===== src/rtl/wb_sched_if.sv =====
// wb_sched_if: bundles the execute, RAM and register-bank signals of the write-back scheduler.
//   alu_valid/alu_rd/alu_result/alu_ready : ALU result handshake
//   ld_req/ld_rd/ld_ready                 : load issue handshake
//   ram_valid/ram_data                    : RAM read return
//   wb_sel/wb_en/wb_addr/wb_data          : register bank write port
//   err                                   : sticky error flag
// master: environment side (execute, RAM, register bank); slave: the scheduler.
interface wb_sched_if #(
    parameter int unsigned ADDR_W = 4,
    parameter int unsigned DATA_W = 32
);
    logic              alu_valid;
    logic [ADDR_W-1:0] alu_rd;
    logic [DATA_W-1:0] alu_result;
    logic              alu_ready;
    logic              ld_req;
    logic [ADDR_W-1:0] ld_rd;
    logic              ld_ready;
    logic              ram_valid;
    logic [DATA_W-1:0] ram_data;
    logic              wb_sel;
    logic              wb_en;
    logic [ADDR_W-1:0] wb_addr;
    logic [DATA_W-1:0] wb_data;
    logic              err;

    modport master (
        output alu_valid, alu_rd, alu_result, ld_req, ld_rd, ram_valid, ram_data,
        input  alu_ready, ld_ready, wb_sel, wb_en, wb_addr, wb_data, err
    );

    modport slave (
        input  alu_valid, alu_rd, alu_result, ld_req, ld_rd, ram_valid, ram_data,
        output alu_ready, ld_ready, wb_sel, wb_en, wb_addr, wb_data, err
    );
endinterface


===== src/rtl/wb_sched.sv =====
// wb_sched: write-back scheduler for the register bank's single write port.
// Tracks one outstanding load, arbitrates the write port between RAM returns and ALU results
// (RAM first), stalls ALU writes that collide with the pending load's destination, and flags
// spurious RAM returns and load timeouts on a sticky err.
//   clk : system clock, rising edge
//   rst : asynchronous active-high reset
//   bus : wb_sched_if slave modport (ALU, load, RAM and write-port signals)
// All outputs are registered except alu_ready.
module wb_sched #(
    parameter int unsigned ADDR_W  = 4,
    parameter int unsigned DATA_W  = 32,
    parameter int unsigned TIMEOUT = 16
) (
    input logic        clk,
    input logic        rst,
    wb_sched_if.slave  bus
);
    localparam int unsigned TIMER_W = (TIMEOUT > 2) ? $clog2(TIMEOUT) : 1;
    localparam logic [TIMER_W-1:0] TIMER_LAST = TIMER_W'(TIMEOUT - 1);

    typedef enum logic {StIdle, StLdWait} state_t;

    state_t              state_q, state_d;
    logic [ADDR_W-1:0]   pend_rd_q, pend_rd_d;
    logic [TIMER_W-1:0]  timer_q, timer_d;
    logic                err_q, err_d;
    logic                wb_en_q, wb_en_d;
    logic                wb_sel_q, wb_sel_d;
    logic [ADDR_W-1:0]   wb_addr_q, wb_addr_d;
    logic [DATA_W-1:0]   wb_data_q, wb_data_d;
    logic                alu_ready;

    // RAM return owns the port; a WAW against the pending load waits for its write-back.
    assign alu_ready = !((state_q == StLdWait) && bus.ram_valid) &&
                       !((state_q == StLdWait) && (bus.alu_rd == pend_rd_q));

    always_comb begin
        state_d   = state_q;
        pend_rd_d = pend_rd_q;
        timer_d   = timer_q;
        err_d     = err_q;
        wb_en_d   = 1'b0;
        wb_sel_d  = wb_sel_q;
        wb_addr_d = wb_addr_q;
        wb_data_d = wb_data_q;

        // alu_ready is low whenever the RAM path writes, so the two never collide.
        if (bus.alu_valid && alu_ready) begin
            wb_en_d   = 1'b1;
            wb_sel_d  = 1'b0;
            wb_addr_d = bus.alu_rd;
            wb_data_d = bus.alu_result;
        end

        unique case (state_q)
            StIdle: begin
                if (bus.ram_valid) begin
                    err_d = 1'b1;
                end
                if (bus.ld_req) begin
                    state_d   = StLdWait;
                    pend_rd_d = bus.ld_rd;
                    timer_d   = '0;
                end
            end
            StLdWait: begin
                if (bus.ram_valid) begin
                    state_d   = StIdle;
                    wb_en_d   = 1'b1;
                    wb_sel_d  = 1'b1;
                    wb_addr_d = pend_rd_q;
                    wb_data_d = bus.ram_data;
                end else if (timer_q == TIMER_LAST) begin
                    // Abort: drop the load, any later return counts as spurious.
                    state_d = StIdle;
                    err_d   = 1'b1;
                end else begin
                    timer_d = timer_q + 1'b1;
                end
            end
            default: state_d = StIdle;
        endcase
    end

    always_ff @(posedge clk or posedge rst) begin
        if (rst) begin
            state_q   <= StIdle;
            pend_rd_q <= '0;
            timer_q   <= '0;
            err_q     <= 1'b0;
            wb_en_q   <= 1'b0;
            wb_sel_q  <= 1'b0;
            wb_addr_q <= '0;
            wb_data_q <= '0;
        end else begin
            state_q   <= state_d;
            pend_rd_q <= pend_rd_d;
            timer_q   <= timer_d;
            err_q     <= err_d;
            wb_en_q   <= wb_en_d;
            wb_sel_q  <= wb_sel_d;
            wb_addr_q <= wb_addr_d;
            wb_data_q <= wb_data_d;
        end
    end

    assign bus.alu_ready = alu_ready;
    assign bus.ld_ready  = (state_q == StIdle);
    assign bus.wb_en     = wb_en_q;
    assign bus.wb_sel    = wb_sel_q;
    assign bus.wb_addr   = wb_addr_q;
    assign bus.wb_data   = wb_data_q;
    assign bus.err       = err_q;
endmodule


===== src/flat_wrapper.sv =====
// flat-port wrapper written by rule: the top's interface ports become plain ports
module wb_sched_flat 
#(
    parameter int unsigned ADDR_W  = 4,
    parameter int unsigned DATA_W  = 32,
    parameter int unsigned TIMEOUT = 16
)
  (clk, rst, bus_alu_valid, bus_alu_rd, bus_alu_result, bus_ld_req, bus_ld_rd, bus_ram_valid, bus_ram_data, bus_alu_ready, bus_ld_ready, bus_wb_sel, bus_wb_en, bus_wb_addr, bus_wb_data, bus_err);
  wb_sched_if #(.ADDR_W(ADDR_W), .DATA_W(DATA_W)) bus_i ();
  input logic clk;
  input logic rst;
  input wire logic [$bits(bus_i.alu_valid)-1:0] bus_alu_valid;
  input wire logic [$bits(bus_i.alu_rd)-1:0] bus_alu_rd;
  input wire logic [$bits(bus_i.alu_result)-1:0] bus_alu_result;
  input wire logic [$bits(bus_i.ld_req)-1:0] bus_ld_req;
  input wire logic [$bits(bus_i.ld_rd)-1:0] bus_ld_rd;
  input wire logic [$bits(bus_i.ram_valid)-1:0] bus_ram_valid;
  input wire logic [$bits(bus_i.ram_data)-1:0] bus_ram_data;
  output wire logic [$bits(bus_i.alu_ready)-1:0] bus_alu_ready;
  output wire logic [$bits(bus_i.ld_ready)-1:0] bus_ld_ready;
  output wire logic [$bits(bus_i.wb_sel)-1:0] bus_wb_sel;
  output wire logic [$bits(bus_i.wb_en)-1:0] bus_wb_en;
  output wire logic [$bits(bus_i.wb_addr)-1:0] bus_wb_addr;
  output wire logic [$bits(bus_i.wb_data)-1:0] bus_wb_data;
  output wire logic [$bits(bus_i.err)-1:0] bus_err;
  assign bus_i.alu_valid = bus_alu_valid;
  assign bus_i.alu_rd = bus_alu_rd;
  assign bus_i.alu_result = bus_alu_result;
  assign bus_i.ld_req = bus_ld_req;
  assign bus_i.ld_rd = bus_ld_rd;
  assign bus_i.ram_valid = bus_ram_valid;
  assign bus_i.ram_data = bus_ram_data;
  assign bus_alu_ready = bus_i.alu_ready;
  assign bus_ld_ready = bus_i.ld_ready;
  assign bus_wb_sel = bus_i.wb_sel;
  assign bus_wb_en = bus_i.wb_en;
  assign bus_wb_addr = bus_i.wb_addr;
  assign bus_wb_data = bus_i.wb_data;
  assign bus_err = bus_i.err;
  wb_sched #(.ADDR_W(ADDR_W), .DATA_W(DATA_W), .TIMEOUT(TIMEOUT)) u_core (.clk(clk), .rst(rst), .bus(bus_i));
endmodule

===== config.mk =====
export PLATFORM = ihp-sg13g2
export DESIGN_NAME = wb_sched_flat
export DESIGN_NICKNAME = d
export VERILOG_FILES = /design/src/rtl/wb_sched_if.sv /design/src/rtl/wb_sched.sv /design/src/flat_wrapper.sv
export SDC_FILE = /design/constraint.sdc
export NUM_CORES = 1
export LEC_CHECK = 0
export BUFFER_PORTS_ARGS = -buffer_cell sg13g2_buf_2
export CAP_MARGIN = 25
export CORE_MARGIN = 20
export CORE_UTILIZATION = 52
export DETAILED_ROUTE_END_ITERATION = 10
export PLACE_DENSITY_LB_ADDON = 0.25
export SLEW_MARGIN = 20
export SYNTH_ARGS = -nofsm -noshare
export SYNTH_HDL_FRONTEND = slang
export SYNTH_SLANG_ARGS = --single-unit

===== constraint.sdc =====
create_clock -name clk -period 1.8 [get_ports clk]
set_clock_uncertainty 0.2 [all_clocks]
set_input_delay 0.09 -clock clk [delete_from_list [all_inputs] [get_ports clk]]
set_output_delay 0.09 -clock clk [all_outputs]
set_load 0.01 [all_outputs]

# Word-level counts from Yosys, hierarchy flattened
# Index checks and enable logic that the tools add are counted.
dict set report word_totals {
  ff_bits 48
  latchBits 0
  ram_bits 0
  mem_bits_ro 0
  input_bits 77
  output_inout_bits 41
  elab_cells 50
  memories 0
}
dict set report classes {
  n_addsub 1
  n_mul 0
  n_div 0
  order_cmp 0
  n_eq_ne 7
  n_shift 0
  mux 24
  bitwise_logic 1
  reduce_logical 9
}
# operator count
set op_table {}
lappend op_table {{32-bit 2-to-1 mux} 3}
lappend op_table {{4-bit 2-to-1 mux} 6}
lappend op_table {{1-bit 2-to-1 mux} 12}
lappend op_table {{2-bit inequality test, second input constant} 5}
lappend op_table {{4-bit case mux with 2 select lines} 1}
lappend op_table {{3-bit AND reduction} 2}
lappend op_table {{4-bit by 1-bit adder with 4-bit output, second input constant} 1}
lappend op_table {{4-bit equality test} 1}
lappend op_table {{4-bit equality test, second input constant} 1}
lappend op_table {{1-bit logical AND} 4}
lappend op_table {{1-bit case mux with 2 select lines} 2}
lappend op_table {{1-bit zero test} 2}
lappend op_table {{2-bit AND reduction} 1}
lappend op_table {{1-bit NOT} 1}

# Longest topological paths before layout
# Gate-level depths: netlist (run 1).
dict set report logic_depth {
  word_depth 8
  ltp_mapped 7
  depth_no_buf 4
}

# Worst setup path before layout (run 1)
# OpenSTA, ideal clock, no wires.
dict set report synth_path {
  path_type {reg-to-reg}
  startpoint {reg u_core.pend_rd_q[0]}
  endpoint {reg u_core.wb_data_q[10], in the netlist u_core.bus.wb_data[10]}
  setup_ns 0.138
  t_arrival_ns 0.873
  required_ns 1.462
  setup_slack_ns 0.589
  stages_incl_launch_ff 7
  path_buffers 2
  period_less_slack_ns 1.211
  path_cell_list {dfrbpq_1 > xor2_1 > nor4_2 > nor3_2 > buf_8 > buf_8 > a221oi_1}
}
dict set report synth_via {
  elab_chain_len 8
}
# item line_no
set synth_lines {}
lappend synth_lines {{from (decl)} wb_sched.sv:24} ;# logic [ADDR_W-1:0] pend_rd_q, pend_rd_d;
lappend synth_lines {{from (signal assigned)} wb_sched.sv:97} ;# pend_rd_q <= pend_rd_d;
lappend synth_lines {{4-bit equality test (*)} wb_sched.sv:35} ;# !((state_q == StLdWait) && (bus.alu_rd == pend_rd_q));
lappend synth_lines {{1-bit logical AND (*)} wb_sched.sv:35}
lappend synth_lines {{1-bit zero test (*)} wb_sched.sv:35}
lappend synth_lines {{1-bit logical AND (*)} wb_sched.sv:34} ;# assign alu_ready = !((state_q == StLdWait) && bus.ram_valid) &&
lappend synth_lines {{1-bit logical AND (*)} wb_sched.sv:48} ;# if (bus.alu_valid && alu_ready) begin
lappend synth_lines {{32-bit 2-to-1 mux (*)} wb_sched.sv:48}
lappend synth_lines {{32-bit 2-to-1 mux} wb_sched.sv:67} ;# if (bus.ram_valid) begin
lappend synth_lines {{32-bit 2-to-1 mux (*)} wb_sched.sv:55} ;# unique case (state_q)
lappend synth_lines {{named net u_core.wb_data_d[10]} wb_sched.sv:30} ;# logic [DATA_W-1:0] wb_data_q, wb_data_d;
lappend synth_lines {{to (signal assigned)} wb_sched.sv:103} ;# wb_data_q <= wb_data_d;
lappend synth_lines {{to (decl)} wb_sched.sv:30}
# Mark *: on every way through the listed nets, which the timed path passes. The rest lies on a longest branch.
# A chain may end at the register's enable or synchronous reset.

# Worst setup path after layout (run 1)
dict set report layout_path {
  startpoint {in bus_alu_rd[0]}
  endpoint {reg u_core.wb_data_q[25], in the netlist u_core.bus.wb_data[25]}
}
dict set report layout_via {
  elab_chain_len 8
}
# item line_no
set layout_lines {}
lappend layout_lines {{from (decl)} flat_wrapper.sv:13} ;# input wire logic [$bits(bus_i.alu_rd)-1:0] bus_alu_rd;
lappend layout_lines {{4-bit equality test (*)} wb_sched.sv:35}
lappend layout_lines {{1-bit logical AND (*)} wb_sched.sv:35}
lappend layout_lines {{1-bit zero test (*)} wb_sched.sv:35}
lappend layout_lines {{1-bit logical AND (*)} wb_sched.sv:34}
lappend layout_lines {{1-bit logical AND (*)} wb_sched.sv:48}
lappend layout_lines {{32-bit 2-to-1 mux (*)} wb_sched.sv:48}
lappend layout_lines {{32-bit 2-to-1 mux} wb_sched.sv:67}
lappend layout_lines {{32-bit 2-to-1 mux (*)} wb_sched.sv:55}
lappend layout_lines {{named net u_core.wb_data_d[25]} wb_sched.sv:30}
# Marks and branches as above.

==> run metrics, run 1 <==
Row Count=26; post-synth top area share=0.417; max-fanout violation count=0; Mapped Area=5640 µm²; reg2reg end=u_core.bus.wb_data[25]$_DFF_PP0_; Worst R2R Path Depth=6; I/O pin total=118; Worst R2R Start=u_core.pend_rd_q[0]$_DFFE_PP0P_; Core Util, Final=0.793; Internal=2.25 mW; via count=3779; DRC=0; fmax=588 MHz; MaxCap Viol Count=0; final period utilization=0.945; Layout Cells excl Fill=640; sequential-to-total area share from yosys stat=0.417; largest area contributor in the netlist=dfrbpq_1; count of cell types in the netlist=23; first drt pass iteration count=4; switch share=0.258; Fin Setup TNS=0 ps; CTS tree=done; DP Area=6700 µm²; nets=719; total CTS buffers=9; min setup slack post-route=98.3 ps; Reg clk slew, reported paths=50 ps; CP startpoint=bus_alu_rd[0]; Clk network pwr share=0.138; Worst IR Drop VDD=4200 µV; GRT Util Overall=0.102; Avg WL per Cell=24.9 µm; Synth Register Bits=48; Design Power=3.04 mW; WHS=31.4 ps; Post-Place Cells=555; CORE AREA=10200 µm²; n_diodes=0; CTS Root Cell=buf_4; Fin. Hold Viols=0; final instance area=8080 µm²; Comb power frac=0.272; die height=144 µm; P_sw=0.786 mW; warnings from Yosys=1; share of layout cells above drive strength 1=0.205; vias in the first global route=3667; PwrDens=377 nW/µm²; most frequent cells in the layout=119 x buf_2, 113 x inv_1, 76 x dlygate4sd3_1; # resized after CTS=0; CTS Buffer Depth=2; top post-synthesis cells by area=dfrbpq_1 42%, inv_1 11%, a221oi_1 9.3%; first-pass GRT wire length=24700 µm; Worst-Margin Slew=257 ps; type of the worst min-delay path=primary input to async pin; Final Critical Period=1700 ps; final setup fails=0; Synth Net Count=497; hold_buf cts=76; Max FO, Critical Path=8; Clock Latency Late Sink=230 ps; hpwl dp=11800 µm; syn avg cell area=13.4 µm²; Die W=144 µm; Crit Path Class=primary input to flip-flop; Post-CTS Setup Bufs=0; Detailed Route Iter0 Violations=326; Seq pwr share=0.590; Initial Util=0.553; htree depth=3; pins over their slew limit=0; CP endpoint kind=flip-flop; RSZ-0062 raised after global routing=false; leak pwr=204 nW; headroom to the max-slew limit=0.898; Syn-to-layout area delta=43.2%; placer congestion estimate=0.583; number of well taps=0; startpoint types=primary input; Antenna Nets Post-Route=0; Total Wirelength=15900 µm; Arrival @ worst endpoint=1580 ps; cells after synthesis=420; Via density=5.90; WP data required=1670 ps; Die Footprint=20800 µm²; commonest non-fill, non-tap cell in the layout=buf_2; port buffer count=117; remaining global-route overflow=0; pin count of the biggest net entering global routing=9; initial antenna violation count=0; status=complete, no violations; Worst R2R Setup Slack=220 ps; post-place setup slack=223 ps; clock sinks=48
synthesized netlist by cell type:
master / count
a22oi_1: 36
o21ai_1: 44
a21oi_1: 47
a221oi_1: 36
dfrbpq_1: 48
nor2_1: 41
nor4_2: 1
and3_1: 1
nor2b_1: 1
or2_1: 3
buf_2: 9
nor3_1: 1
a21o_1: 1
and2_1: 3
xor2_1: 4
buf_8: 8
nand2_1: 6
buf_1: 13
inv_1: 113
and4_1: 1
nor3_2: 1
nand3_1: 1
nand2b_1: 1
power groups by stage:
stage          Clock, mW  Sequential [mW]  Combinational (mW)
2_1_floorplan          0             1.81               0.385
6_report           0.419             1.79               0.828
4_1_cts            0.426             1.79               0.818
3_5_place_dp           0             1.81               0.713
3_3_place_gp           0             1.80               0.680
5_1_grt            0.460             1.81               0.905
flip-flops by register name, indices dropped and copies added (netlist names):
register and cells:
u_core.bus.wb_sel 1, u_core.bus.wb_data 32, u_core.bus.wb_addr 4, u_core.timer_q 4
u_core.bus.err 1, u_core.state_q 1, u_core.bus.wb_en 1, u_core.pend_rd_q 4
metal layers:
layer,track usage,vias up,wire length (µm)
Metal5,0,-,0
Metal4,0.00197,0,739
Metal3,0.143,149,6430
Metal2,0.279,1729,8740
Metal1,-,1901,-
critical path, cell delays in order:
cell,delay (ps)
dlygate4sd3_1,370
buf_2,90
xor2_1,110
nor4_2,270
nor3_2,140
buf_2,140
buf_1,160
a221oi_1,200
kinds of logic (layout without fill, tap and decap cells):
kind of cell | Yosys count | in the layout | share of synthesized area
compound gates | 164 | 164 | 0.311
xor+xnor | 4 | 4 | 0.0103
buf+inv | 143 | 363 | 0.174
flops | 48 | 48 | 0.417
simple gates | 61 | 61 | 0.0882
final cells by class:
class / instances / area [µm²]
timing repair buffer: 241 / 2670
sequential: 48 / 2350
multi-input combinational: 229 / 2310
fill: 405 / 2110
inverter: 113 / 615
clock buffer: 9 / 131
how the worst max path moves through the flow:
| stage | endpoint | slack [ps] | cells past startpoint |
|---|---|---|---|
| floorplan | u_core.bus.err$_DFFE_PP0P_ | 460 | 1 |
| detailed placement | u_core.bus.wb_data[27]$_DFF_PP0_ | 220 | 6 |
| global placement | u_core.bus.wb_data[23]$_DFF_PP0_ | 330 | 6 |
| global route | u_core.bus.wb_data[25]$_DFF_PP0_ | 10 | 8 |
| finish | u_core.bus.wb_data[25]$_DFF_PP0_ | 100 | 8 |
| CTS | u_core.bus.wb_data[23]$_DFF_PP0_ | 130 | 8 |
No activity file was read; power rests on OpenSTA's default activity.
==> run 2: changes to the inputs <==
--- a/config.mk
+++ b/config.mk
@@ -11,6 +11,7 @@
 export CORE_UTILIZATION = 52
 export DETAILED_ROUTE_END_ITERATION = 10
 export PLACE_DENSITY_LB_ADDON = 0.25
+export SETUP_SLACK_MARGIN = 0.15
 export SLEW_MARGIN = 20
 export SYNTH_ARGS = -nofsm -noshare
 export SYNTH_HDL_FRONTEND = slang
==> run metrics, run 2 (same netlist as run 1, synthesis figures left out) <==
Avg WL per Cell=24.9 µm; first drt pass iteration count=5; # resized after CTS=0; initial antenna violation count=0; Max FO, Critical Path=8; nets=722; hpwl dp=11800 µm; CTS Root Cell=buf_4; final instance area=8100 µm²; Syn-to-layout area delta=43.6%; most frequent cells in the layout=119 x buf_2, 113 x inv_1, 76 x dlygate4sd3_1; pins over their slew limit=0; vias in the first global route=3674; Metal2 usage=0.280; Final Critical Period=1620 ps; fmax=617 MHz; port buffer count=117; via count=3852; CP endpoint kind=flip-flop; startpoint types=primary input; type of the worst min-delay path=primary input to async pin; clock sinks=48; leak pwr=203 nW; Seq pwr share=0.589; P_sw=0.786 mW; Metal4 Track Usage GR=0.00197; Worst-Margin Slew=250 ps; CTS Buffer Depth=2; RSZ-0062 raised after global routing=false; switch share=0.258; Via density=5.99; total CTS buffers=9; I/O pin total=118; CTS tree=done; first-pass GRT wire length=24700 µm; Antenna Nets Post-Route=0; GR peak layer=Metal2; Comb power frac=0.274; DP Area=6700 µm²; Detailed Route Iter0 Violations=299; Metal3 global-route usage=0.144; final setup fails=0; WP data required=1680 ps; pin count of the biggest net entering global routing=9; Clock Latency Late Sink=230 ps; commonest non-fill, non-tap cell in the layout=buf_2; DRC=0; Internal=2.26 mW; Die W=144 µm; max-fanout violation count=0; Worst IR Drop VDD=4100 µV; Worst R2R Path Depth=7; Core Util, Final=0.795; PwrDens=376 nW/µm²; Largest register FFs=32; Clk network pwr share=0.137; CORE AREA=10200 µm²; Reg clk slew, reported paths=50 ps; share of layout cells above drive strength 1=0.204; number of well taps=0; remaining global-route overflow=0; Fin. Hold Viols=0; die height=144 µm; Fin Setup TNS=0 ps; Total Wirelength=16000 µm; GRT Util Overall=0.102; Die Footprint=20800 µm²; Row Count=26; htree depth=3; MaxCap Viol Count=0; Crit Path Class=primary input to flip-flop; status=complete, no violations; Arrival @ worst endpoint=1510 ps; headroom to the max-slew limit=0.900; final period utilization=0.901; Filler cells=402; Initial Util=0.553; placer congestion estimate=0.583; n_diodes=0
run 2: cell types whose count changed in the layout (fill, tap and decap cells not counted):
cell   delta
buf_1     +3
run 2: metal layers:
layer	part of all wire	routed length (µm)
Metal5	0.0024	38
Metal4	0.052	831
Metal3	0.40	6460
Metal2	0.54	8690
run 2: worst paths after layout:
check	startpoint	to	slack, ps
setup / recovery	bus_alu_rd[3]	u_core.bus.wb_data[1]$_DFF_PP0_	180
hold / removal	rst	u_core.bus.wb_data[10]$_DFF_PP0_	20
setup reg to reg	u_core.pend_rd_q[0]$_DFFE_PP0P_	u_core.bus.wb_data[1]$_DFF_PP0_	250
hold reg to reg	u_core.bus.err$_DFFE_PP0P_	u_core.bus.err$_DFFE_PP0P_	130
max in group asynchronous	rst	u_core.bus.wb_data[16]$_DFF_PP0_	910
min in group clk	u_core.bus.err$_DFFE_PP0P_	u_core.bus.err$_DFFE_PP0P_	130
run 2: critical path: stages:
cell,delay [ps]
dlygate4sd3_1,360
buf_2,80
xor2_1,110
nor4_2,210
buf_1,120
and2_1,190
buf_1,160
buf_8,110
a221oi_1,80
run 2: repair_timing:
action / in CTS / in global routing
setup endpoints to repair: 0 / 3
hold endpoints to repair: 44 / 0
hold buffers: 76 / 0
setup buffers: 0 / 3
run 2: final cells by class:
type,instances,area [µm²],share of cell area
clock buffers,9,131,0.0161
multi-input cells,229,2310,0.285
repair buffers,244,2690,0.333
flip-flops and latches,48,2350,0.290
inverters,113,615,0.0760
run 2: power by group through the flow:
stage,Clock (mW),Sequential [mW],Combinational (mW)
2_1_floorplan,0,1.81,0.385
3_3_place_gp,0,1.80,0.680
3_5_place_dp,0,1.81,0.713
4_1_cts,0.426,1.79,0.818
5_1_grt,0.460,1.81,0.910
6_report,0.416,1.79,0.835
run 2: per-stage QoR:
| step | setup slack, ps | std cells | total power, mW | hold WS, ps |
|---|---|---|---|---|
| 3_5_place_dp | 223 | 555 | 2.52 | 55.2 |
| 6_report | 178 | 643 | 3.04 | 23.5 |
| 3_3_place_gp | 327 | 555 | 2.48 | 49.3 |
| 4_1_cts | 186 | 640 | 3.03 | 24.1 |
| 5_1_grt | 149 | 643 | 3.18 | 25.9 |
| 2_1_floorplan | 463 | 420 | 2.20 | -14.4 |
==> run 3: changes to the inputs <==
--- a/config.mk
+++ b/config.mk
@@ -10,7 +10,7 @@
 export CORE_MARGIN = 20
 export CORE_UTILIZATION = 52
 export DETAILED_ROUTE_END_ITERATION = 10
-export PLACE_DENSITY_LB_ADDON = 0.25
+export PLACE_DENSITY = 0.88
 export SETUP_SLACK_MARGIN = 0.15
 export SLEW_MARGIN = 20
 export SYNTH_ARGS = -nofsm -noshare
==> run metrics, run 3 (same netlist as run 1, synthesis figures left out) <==
status=complete, no violations; Die Footprint=20800 µm²; end of the critical path=u_core.bus.wb_data[12]$_DFF_PP0_; Clock Latency Late Sink=230 ps; nets=726; I/O pin total=118; share of layout cells above drive strength 1=0.209; startpoint types=primary input; clock sinks=48; reg2reg end=u_core.bus.wb_data[12]$_DFF_PP0_; WP data required=1700 ps; leak pwr=205 nW; final setup fails=0; placer congestion estimate=0.572; pin count of the biggest net entering global routing=9; die height=144 µm; pins over their slew limit=0; Reg clk slew, reported paths=50 ps; Core Util, Final=0.797; Worst-Margin Slew=255 ps; CTS Buffer Depth=2; htree depth=3; type of the worst min-delay path=flip-flop to flip-flop; Fin Setup TNS=0 ps; initial antenna violation count=0; Crit Path Class=primary input to flip-flop; Fin. Hold Viols=0; CTS Root Cell=buf_4; GRT Util Overall=0.104; first drt pass iteration count=5; DRC=0; vias in the first global route=3697; number of well taps=0; Worst R2R Start=u_core.pend_rd_q[0]$_DFFE_PP0P_; Total Wirelength=16400 µm; Arrival @ worst endpoint=1490 ps; final period utilization=0.887; Die W=144 µm; headroom to the max-slew limit=0.898; hpwl dp=11600 µm; CP startpoint=bus_alu_rd[1]; WHS=127 ps; most frequent cells in the layout=123 x buf_2, 113 x inv_1, 76 x dlygate4sd3_1; switch share=0.261; total CTS buffers=9; Internal=2.26 mW; Syn-to-layout area delta=44.1%; post-place setup slack=275 ps; commonest non-fill, non-tap cell in the layout=buf_2; Detailed Route Iter0 Violations=425; remaining global-route overflow=0; Worst IR Drop VDD=4190 µV; CORE AREA=10200 µm²; via count=3912; Worst R2R Path Depth=7; PwrDens=376 nW/µm²; max-fanout violation count=0; fmax=626 MHz; CTS tree=done; Hold Path Cell Cnt=2; RSZ-0062 raised after global routing=false; Worst R2R Setup Slack=280 ps; Clk network pwr share=0.139; min setup slack post-route=203 ps; port buffer count=117; Antenna Nets Post-Route=0; Via density=6.05; Max FO, Critical Path=8; Final Critical Period=1600 ps; Row Count=26; first-pass GRT wire length=24800 µm; CP endpoint kind=flip-flop; MaxCap Viol Count=0; Seq pwr share=0.586; Largest register FFs=32; Filler cells=387; Initial Util=0.553; # resized after CTS=0; P_sw=0.796 mW; n_diodes=0; Design Power=3.05 mW; Avg WL per Cell=25.4 µm; Comb power frac=0.275
run 3: stage by stage:
stage                     cell area [µm²]  std cells
after floorplan                      5640        420
after global placement               6740        560
after detailed placement             6740        560
after CTS                            8110        645
after global routing                 8120        647
final                                8120        647
run 3: worst min-delay path by stage:
stage                                startpoint                         endpoint  slack [ps]
detailed placement                 bus_ld_rd[2]  u_core.pend_rd_q[2]$_DFFE_PP0P_          60
global placement                   bus_ld_rd[2]  u_core.pend_rd_q[2]$_DFFE_PP0P_          50
finish               u_core.bus.err$_DFFE_PP0P_       u_core.bus.err$_DFFE_PP0P_         130
floorplan                          bus_ld_rd[0]  u_core.pend_rd_q[0]$_DFFE_PP0P_         -10
global route        u_core.bus.wb_sel$_DFF_PP0_      u_core.bus.wb_sel$_DFF_PP0_         140
CTS                 u_core.bus.wb_sel$_DFF_PP0_      u_core.bus.wb_sel$_DFF_PP0_         130
run 3: critical path: stages:
cell	delay [ps]
dlygate4sd3_1	360
buf_2	90
xor2_1	130
nor4_2	60
buf_2	110
nor3_2	190
buf_4	190
buf_1	170
a221oi_1	120
run 3: power by group through the flow:
stage | registers [mW] | logic (mW) | clock network [mW]
3_5_place_dp | 1.80 | 0.715 | 0
2_1_floorplan | 1.81 | 0.385 | 0
6_report | 1.79 | 0.840 | 0.425
4_1_cts | 1.78 | 0.821 | 0.425
5_1_grt | 1.80 | 0.918 | 0.460
3_3_place_gp | 1.80 | 0.685 | 0
run 3: final cells by class:
type                            count  area (µm²)  area share
Sequential cell                    48        2350       0.289
Multi-Input combinational cell    229        2310       0.284
Timing Repair Buffer              248        2720       0.335
Clock buffer                        9         131      0.0161
Inverter                          113         615      0.0757
run 3: per-layer routing:
metal	wire, µm	vias to the layer above	track usage
Metal5	9	-	0
Metal4	1750	2	0.00811
Metal3	6260	254	0.138
Metal2	8380	1747	0.292
Metal1	-	1909	-
run 3: timing repair:
action                                  CTS  global route
hold endpoints to repair                 49             0
endpoints found under the setup margin    0            19
hold buffers                             76             0
setup buffers                             0             2
